<file path="config.mk">
export PLATFORM = ihp-sg13g2
export DESIGN_NAME = onehot_encoder
export DESIGN_NICKNAME = d
export VERILOG_FILES = /design/src/rtl/onehot_encoder.sv
export SDC_FILE = /design/constraint.sdc
export NUM_CORES = 1
export LEC_CHECK = 0
export ABC_CLOCK_PERIOD_IN_PS = 2100
export BUFFER_PORTS_ARGS = -buffer_cell sg13g2_buf_2
export CAP_MARGIN = 5
export CORE_AREA = 22 22 85 88
export CTS_CLUSTER_SIZE = 7
export DETAILED_ROUTE_END_ITERATION = 8
export DIE_AREA = 0 0 107 110
export PLACE_DENSITY = 0.32
export RECOVER_POWER = 25
export SLEW_MARGIN = 15
export SYNTH_ARGS = -nofsm -noshare
export SYNTH_HDL_FRONTEND = slang
export SYNTH_SLANG_ARGS = --single-unit
</file>
<file path="constraint.sdc">
create_clock -name clk -period 2.1 [get_ports clk]
set_input_delay 0.42 -clock clk [delete_from_list [all_inputs] [get_ports clk]]
set_output_delay 0.42 -clock clk [all_outputs]
set_load 0.01 [all_outputs]
</file>
<file path="src/rtl/onehot_encoder.sv">
// rtl/onehot_encoder.sv - registered one-hot to binary encoder with zero/multi-hot flags
module onehot_encoder #(
    parameter  int BIT_WIDTH = 8,
    localparam int OUT_WIDTH = $clog2(BIT_WIDTH)
) (
    input  logic                 clk,
    input  logic                 reset,
    input  logic                 in_valid,
    input  logic [BIT_WIDTH-1:0] in,
    output logic [OUT_WIDTH-1:0] out,
    output logic                 out_valid,
    output logic                 err_zero,
    output logic                 err_multi
);

    logic [BIT_WIDTH-1:0] lowest;
    logic [OUT_WIDTH-1:0] enc;
    logic                 is_zero;
    logic                 is_multi;

    // Isolate the lowest set bit first, so the OR-reduction below only ever
    // sees one hot line and can never form a code above BIT_WIDTH-1.
    always_comb begin
        lowest   = in & (~in + BIT_WIDTH'(1));
        enc      = '0;
        for (int i = 0; i < BIT_WIDTH; i++) begin
            if (lowest[i]) begin
                enc = enc | OUT_WIDTH'(i);
            end
        end
        is_zero  = ~|in;
        is_multi = |(in & (in - BIT_WIDTH'(1)));
    end

    always_ff @(posedge clk) begin
        if (reset) begin
            out       <= '0;
            out_valid <= 1'b0;
            err_zero  <= 1'b0;
            err_multi <= 1'b0;
        end else begin
            out_valid <= in_valid;
            err_zero  <= in_valid & is_zero;
            err_multi <= in_valid & is_multi;
            if (in_valid) begin
                out <= enc;
            end
        end
    end

endmodule

</file>
# Word-level counts from Yosys, hierarchy flattened
# Index checks and enable logic that the tools add are counted.
[op_classes]
n_addsub = 2
muxes = 7
bitwise_logic = 5
reduce_logical = 3
[ops]
columns = ["op", "n"]
rows = [
  ["8-bit AND", 2],
  ["8-bit OR reduction", 2],
  ["3-bit 2-to-1 mux", 4],
  ["8-bit by 1-bit adder with 8-bit output (second input constant)", 1],
  ["8-bit NOT", 1],
  ["8-bit by 1-bit subtractor with 8-bit output (second input constant)", 1],
  ["2-bit 2-to-1 mux", 2],
  ["1-bit AND", 2],
  ["1-bit logical NOT", 1],
  ["1-bit 2-to-1 mux", 1],
]
[totals]
register_bits = 6
inputBits = 11
output_inout_bits = 6
elab_cells = 21

# Longest topological paths before layout
# Gate-level depths: netlist of the first run.
[depth]
ltp_word = 10
mapped_depth = 4

# Worst setup path before layout of the first run
# OpenSTA, ideal clock, no wires.
[synth_path]
path_type = "input -> register"
from = "in in[0]"
to = "reg err_multi"
setup_ps = 127
arrival_ps = 913
required_time_ps = 1973
setup_slack_ps = 1060
path_stages = 4
n_path_buf = 0
cell_sequence = "nor4_2 > nand2_1 > a221oi_1 > a21oi_1"
[synth_via]
elab_chain_cells = 4
[synth_lines]
columns = ["element", "line_no", "rtl"]
rows = [
  ["start: declaration", "9", "input logic [BIT_WIDTH-1:0] in,"],
  ["8-bit by 1-bit subtractor with 8-bit output", "32", "is_multi = |(in & (in - BIT_WIDTH'(1)));"],
  ["8-bit AND *", "32", ""],
  ["8-bit OR reduction *", "32", ""],
  ["1-bit AND *", "44", "err_multi <= in_valid & is_multi;"],
  ["end signal: assignment", "44", ""],
  ["end: declaration", "13", "output logic err_multi"],
]
# Every way passes the cells marked *; elsewhere a longest branch is shown, timed or not.
# A chain may end at the register's enable or synchronous reset.

# Worst setup path in the final report of the first run
[layout_path]
from = "in in[1]"
to = "reg err_multi"
# The elaborated chain is that of the path after synthesis.

==> impl_metrics.ini, run 1 <==
[outcome]
outcome = complete, no violations

[sta]
drv_slew = 0
fin_tns_setup_ns = 0
hold_viol = 0
min_period_ns = 1.04
finalClockSkew_ns = 0
drv_fanout = 0
finalCritPeriodShare = 0.495
rsz0062_at_grt = no
hold_slack_ns = 0.301
max_freq_mhz = 961
finalSetupViolCount = 0
maxSlewHeadroom = 0.909
tightest_slew_ns = 0.228

[global_route]
grt_max_degree = 8
antenna_found_initial = 0
grt_pass1_vias = 395
grt_usage = 0.0180
grt-ovfl-total = 0
grt_first_pass_wirelength_um = 2170

[floorplan]
die_area_sq_um = 11800
tap_cells = 0
fp.dieH_um = 110
row_count = 17
start_util = 0.157
core_area_sq_um = 4040
die_w_um = 107
ios = 17

[clock_network]
cts_resized = 0
clock_sinks = 6
clkTransAtPathRegs_ns = 0.04
cts_tree = built
ctsHoldBuffers = 0
cts_buffer_depth = 2
worstSkewPairLatency_ns = 0.14
clockRootBuffer = buf_2
htree_levels = 1
postCtsSetupBuffers = 0
numCtsBuffers = 3

[placed_design]
globalplace.congestion = 0.485
port_buffers = 16
placed_cell_area_sq_um = 815

[routing]
vias = 344
vias_per_cell = 4.99
detail-route-antenna-nets = 0
drt_iter0_drc = 12
firstDrtPassIters = 3
wl_per_cell_um = 20.6
drc = 0
routed_wl_um = 1420

[logic_synthesis]
ys_seq_elements = 6
synth_cells = 45
synth_area_leaders = dfrbpq_1, o21ai_1, a21oi_1
syn_area_sq_um = 633
yosysUniqueCellTypes = 15
synth_area_per_cell_sq_um = 14.1
synth_top_area_frac = 0.464
yosys_warnings = 1
ys_seq_area_frac = 0.464
synth_top_area_cell = dfrbpq_1

[pwr]
power.density_nw_per_um2 = 287
p_leak_nw = 199
finalPower_w = 0.000240
ir_worst_vdd_mv = 1.10

[setup_path]
start_kind = input pin
crit_type = in -> reg
cp_max_fo = 5
critPathRequiredTime_ns = 2.12
cp-end-kind = flip-flop
cp_data_arrival_time_ns = 1.06

[finish]
syn2layout_area_growth_pct = 32.1
diodes = 0
final_nets = 82
final_area_sq_um = 836
drive_gt1_frac = 0.246

[flow_run]
cap_viol_max_count = 0

[worst_hold_path]
hold_path_class = reg -> reg
-- cell usage after synthesis --
master    n
or2_1     2
a21oi_1   5
nor2_1    6
nand3_1   2
nor2b_1   2
nand2b_1  3
nor4_2    1
nor3_1    1
and2_1    2
o21ai_1   6
tiehi     1
a221oi_1  1
nand2_1   3
inv_1     4
dfrbpq_1  6
-- layer usage --
metal / share of wire / up-vias / wire, um / global-route usage
Metal1: - / 198 / - / -
Metal2: 0.48 / 144 / 677 / 0.0396
Metal3: 0.52 / 2 / 743 / 0.0328
Metal4: 0.0021 / 0 / 3 / 0
Metal5: 0 / - / 0 / 0
-- through the flow --
step,setup WS (ns),cells,util
after floorplan,1.06,50,-
after global placement,0.899,66,0.202
after detailed placement,0.900,66,0.202
after CTS,1.05,69,0.208
after global routing,0.990,69,0.207
final,1.06,69,0.207
-- layout by cell type, fill, tap and decap left out, types with 3 or more instances in the layout --
cell and instances:
a21oi_1 5, nor2_1 6, nand2_1 3, inv_1 4, dfrbpq_1 6, buf_1 3
nand2b_1 3, o21ai_1 6, tiehi 6, buf_2 16
-- sequential cells by signal (all words and copies together), names as in the netlist --
register and cells:
out_valid 1, err_multi 1, err_zero 1, out 3
-- worst max-delay path, cell delays in order --
cell	delay, ns
buf_2	0.08
nor4_2	0.24
nand2_1	0.10
a221oi_1	0.15
a21oi_1	0.08
-- where the power goes --
part | internal [W] | switching, W
clock | 0.0000280 | 0.0000247
combinational | 0.0000123 | 0.0000154
sequential | 0.000159 | 0.000000838
total | 0.000199 | 0.0000410
-- cells by family (layout without fill, tap and decap cells) --
| logic type | Yosys count | after routing | synth area share |
|---|---|---|---|
| and+or+nand+nor | 22 | 22 | 0.309 |
| DFF | 6 | 6 | 0.464 |
| AOI/OAI and AO/OA | 12 | 12 | 0.181 |
| other | 1 | 6 | 0.0115 |
| buffers and inverters | 4 | 23 | 0.0344 |
-- final timing paths --
kind	slack, ns	startpoint	cells after the start	end
worst max register to register	1.66	out[0]	2	out[0]
worst min-delay path	0.30	out[2]	2	out[2]
worst max-delay path	1.06	in[1]	5	err_multi
worst min register to register	0.30	out[2]	2	out[2]
-- layout make-up --
class,instances,area (sq um)
Multi-Input combinational cell,34,310
Sequential cell,6,294
Fill cell,308,3200
Tie cell,6,43.5
Clock buffer,3,27.2
Inverter,4,21.8
Timing Repair Buffer,16,140
(Power assumes the default switching activity.)
==> run 2, diff against run 1 <==
- ABC_AREA: unset -> 1
- ABC_CLOCK_PERIOD_IN_PS: 2100 -> 900
- PLACE_DENSITY: 0.32 -> 0.34
- clock period: 2.1 -> 0.9 ns (I/O delays scaled with it)
==> impl_metrics.ini, run 2 <==
[setup_path]
critPathRequiredTime_ns = 0.92
cp_max_fo = 4
cp-end-kind = flip-flop
cp_data_arrival_time_ns = 0.64
start_kind = input pin
crit_type = in -> reg

[sta]
tightest_slew_ns = 0.115
rsz0062_at_grt = no
fin_tns_setup_ns = 0
max_freq_mhz = 1630
hold_viol = 0
finalSetupViolCount = 0
maxSlewHeadroom = 0.954
finalCritPeriodShare = 0.683
min_period_ns = 0.614
drv_fanout = 0
drv_slew = 0
finalClockSkew_ns = 0
hold_slack_ns = 0.179

[clock_network]
numCtsBuffers = 3
worstSkewPairLatency_ns = 0.14
postCtsSetupBuffers = 0
cts_buffer_depth = 2
clkTransAtPathRegs_ns = 0.03
ctsHoldBuffers = 0
cts_resized = 0
clockRootBuffer = buf_2
clock_sinks = 6
cts_tree = built
htree_levels = 1

[global_route]
grt_usage = 0.0192
grt_pass1_vias = 397
grt_first_pass_wirelength_um = 2300
grt_max_degree = 7
antenna_found_initial = 0
grt-ovfl-total = 0

[logic_synthesis]
synth_area_per_cell_sq_um = 12.4
ys_seq_area_frac = 0.438
synthTopCellsByCount = nand2_1, inv_1, a21oi_1, dfrbpq_1
synth_area_leaders = dfrbpq_1, nand2_1, a21oi_1
ys_seq_elements = 6
yosys_warnings = 1
synth_top_area_frac = 0.438
synth_cells = 54
synth_top_area_cell = dfrbpq_1
syn_area_sq_um = 671
yosysUniqueCellTypes = 12
synth_most_common_cell = nand2_1
synth_ff_type = dfrbpq_1

[pwr]
ir_worst_vdd_mv = 0.928
power.density_nw_per_um2 = 654
finalPower_w = 0.000572
p_leak_nw = 196

[routing]
detail-route-antenna-nets = 0
drt_iter0_drc = 11
firstDrtPassIters = 4
routed_wl_um = 1400
vias_per_cell = 4.55
vias = 355
drc = 0
wl_per_cell_um = 18.0

[placed_design]
globalplace.congestion = 0.495
dp_cells = 75
port_buffers = 16
dpl.hpwl_um = 1240

[outcome]
outcome = complete, no violations

[floorplan]
row_count = 17
core_area_sq_um = 4040
ios = 17
start_util = 0.166
die_area_sq_um = 11800
fp.dieH_um = 110
tap_cells = 0
die_w_um = 107

[finish]
layout_common_cells = buf_2, nand2_1, inv_1
layout_commonest_cell = buf_2
final_nets = 91
top_register = out
drive_gt1_frac = 0.256
largest_reg_flops = 3
syn2layout_area_growth_pct = 30.3
n_fill_cell = 310
final_cells = 78
diodes = 0

[worst_hold_path]
hold_path_class = in -> reg

[flow_run]
cap_viol_max_count = 0
-- run 2: cell count changes in the layout (fill, tap and decap cells not counted) --
cell	change
nand2_1	+9
nand2_2	+1
nor2_1	-1
a21oi_1	+1
nand3_1	-2
or2_1	-2
nor4_2	-1
nor2_2	+3
a221oi_1	-1
inv_1	+5
nand2b_1	-1
nor3_1	+1
and2_1	-2
o21ai_1	-1
-- run 2: cells by family (layout without fill, tap and decap cells) --
family | count (synthesis) | in the layout | share of synthesized area
simple gates | 27 | 27 | 0.330
buf+inv | 9 | 28 | 0.0730
other cells | 1 | 6 | 0.0108
compound gates | 11 | 11 | 0.149
flops | 6 | 6 | 0.438
-- run 2: final timing paths --
kind / slack [ns] / to / depth (start not counted) / from
setup / recovery: 0.29 / err_multi / 7 / in[0]
hold / removal: 0.18 / out_valid / 2 / reset
setup reg to reg: 0.45 / out[0] / 2 / out[0]
hold reg to reg: 0.33 / out[2] / 2 / out[2]
-- run 2: area by class of cell --
type                       instances  area (sq um)  share of cell area
multi-input combinational         38           321               0.367
sequential                         6           294               0.336
timing repair buffer              16           140               0.160
inverter                           9          49.0              0.0560
tie                                6          43.5              0.0498
clock buffer                       3          27.2              0.0311
-- run 2: through the flow --
stage                     setup WS (ns)  utilization  cell area [sq um]
final                             0.286        0.216                875
after global routing              0.192        0.216                875
after CTS                         0.275        0.218                880
after detailed placement          0.122        0.211                853
after global placement            0.134        0.211                853
after floorplan                   0.274            -                708
-- run 2: report_power, final --
part / total (W) / internal (W) / switching (W)
clock network: 0.000123 / 0.0000653 / 0.0000573
registers: 0.000376 / 0.000374 / 0.00000283
logic: 0.0000730 / 0.0000319 / 0.0000411
total: 0.000572 / 0.000471 / 0.000101
-- run 2: per-layer routing --
metal / wire [um] / global-route usage / up-vias
Metal1: - / - / 213
Metal3: 591 / 0.0303 / 0
Metal2: 812 / 0.0486 / 142
Metal4: 0 / 0 / 0
Metal5: 0 / 0 / -
-- run 2: critical path, stage by stage --
cell,delay (ns)
buf_2,0.07
nor2_2,0.08
nand2_2,0.08
nand2_1,0.05
nand2_1,0.05
nor2b_1,0.06
a21oi_1,0.06
==> run 3, diff against run 2 <==
- ABC_CLOCK_PERIOD_IN_PS: 900 -> 800
- PLACE_DENSITY: 0.34 -> 0.33
- clock period: 0.9 -> 0.8 ns (I/O delays scaled with it)
==> impl_metrics.ini, run 3 (same netlist as run 2, synthesis figures left out) <==
[flow_run]
cap_viol_max_count = 0

[sta]
min_period_ns = 0.638
drv_fanout = 0
rsz0062_at_grt = no
finalCritPeriodShare = 0.797
maxSlewHeadroom = 0.950
tightest_slew_ns = 0.124
finalClockSkew_ns = 0
finalSetupViolCount = 0
fin_tns_setup_ns = 0
drv_slew = 0
max_freq_mhz = 1570
hold_viol = 0

[clock_network]
htree_levels = 1
cts_tree = built
numCtsBuffers = 3
ctsHoldBuffers = 0
postCtsSetupBuffers = 0
cts_resized = 0
clockRootBuffer = buf_2
clkTransAtPathRegs_ns = 0.04
cts_buffer_depth = 2
worstSkewPairLatency_ns = 0.14
clock_sinks = 6

[finish]
diodes = 0
layout_common_cells = buf_2, nand2_1, inv_1
drive_gt1_frac = 0.256
syn2layout_area_growth_pct = 30.0
layout_commonest_cell = buf_2
final_area_sq_um = 873
largest_reg_flops = 3
top_register = out
n_fill_cell = 306
final_nets = 91
final_cells = 78

[setup_path]
critPathRequiredTime_ns = 0.82
ff2ff_setup_slack_ns = 0.36
cp_data_arrival_time_ns = 0.66
crit_type = in -> reg
r2r_cells = 2
r2r_end = out[0]
r2r_start = out[0]
cp_max_fo = 4
start_kind = input pin
cp-end-kind = flip-flop

[pwr]
p_int_w = 0.000531
power_frac_clock = 0.214
p_seq_frac = 0.657
switchingPower_w = 0.000114
p_sw_frac = 0.177
power.share.combinational = 0.129
power.density_nw_per_um2 = 739
ir_worst_vdd_mv = 1.01
p_leak_nw = 197
finalPower_w = 0.000645

[routing]
detail-route-antenna-nets = 0
firstDrtPassIters = 4
vias_per_cell = 4.62
wl_per_cell_um = 18.0
vias = 360
drc = 0
routed_wl_um = 1410
drt_iter0_drc = 13

[floorplan]
core_area_sq_um = 4040
die_area_sq_um = 11800
ios = 17
tap_cells = 0
start_util = 0.166
row_count = 17
die_w_um = 107
fp.dieH_um = 110

[placed_design]
port_buffers = 16
placed_cell_area_sq_um = 853
dpl.hpwl_um = 1240
globalplace.congestion = 0.489
dp_cells = 75

[worst_hold_path]
min_to = out_valid
holdPathStages = 2
holdCritStartpoint = reset
hold_path_class = in -> reg

[global_route]
grt_usage = 0.0193
grt-ovfl-total = 0
grt_max_degree = 7
grt_first_pass_wirelength_um = 2330
grt_pass1_vias = 394
antenna_found_initial = 0

[outcome]
outcome = complete, no violations
## run 3: metal layers
layer	vias up	routed length, um	track usage
Metal1	213	-	-
Metal2	143	766	0.0498
Metal3	4	628	0.0296
Metal4	0	11	0
Metal5	-	0	0
## run 3: stage by stage
stage / utilization / setup WS, ns / hold WS, ns
floorplan: - / 0.194 / 0.224
global placement: 0.211 / 0.0468 / 0.307
detailed placement: 0.211 / 0.0315 / 0.298
CTS: 0.218 / 0.188 / 0.144
global route: 0.216 / 0.0606 / 0.143
finish: 0.216 / 0.162 / 0.148
## run 3: worst max-delay path: stages
cell and delay, ns:
buf_2 0.07, nor2_2 0.08, nand2_1 0.12, nor3_1 0.11, nor2_1 0.06, a21oi_1 0.07
## run 3: worst max-delay path by stage
stage / startpoint / to / cells past startpoint
after floorplan: in[0] / out[0] / 5
after global placement: in[3] / err_multi / 7
after detailed placement: in[4] / out[0] / 6
after CTS: in[4] / out[0] / 6
after global routing: in[0] / err_multi / 7
final: in[0] / out[0] / 6
## run 3: cell type report
class	instances	area (sq um)	share of cell area
Multi-Input combinational cell	38	318	0.364
Sequential cell	6	294	0.337
Timing Repair Buffer	16	142	0.162
Inverter	9	49.0	0.0561
Tie cell	6	43.5	0.0499
Clock buffer	3	27.2	0.0312
## run 3: power groups by stage
stage | Sequential, W | Combinational [W] | Clock (W)
floorplan | 0.000431 | 0.0000385 | 0
global placement | 0.000428 | 0.0000859 | 0
detailed placement | 0.000428 | 0.0000852 | 0
CTS | 0.000424 | 0.0000855 | 0.000144
global route | 0.000424 | 0.0000960 | 0.000162
finish | 0.000424 | 0.0000828 | 0.000138
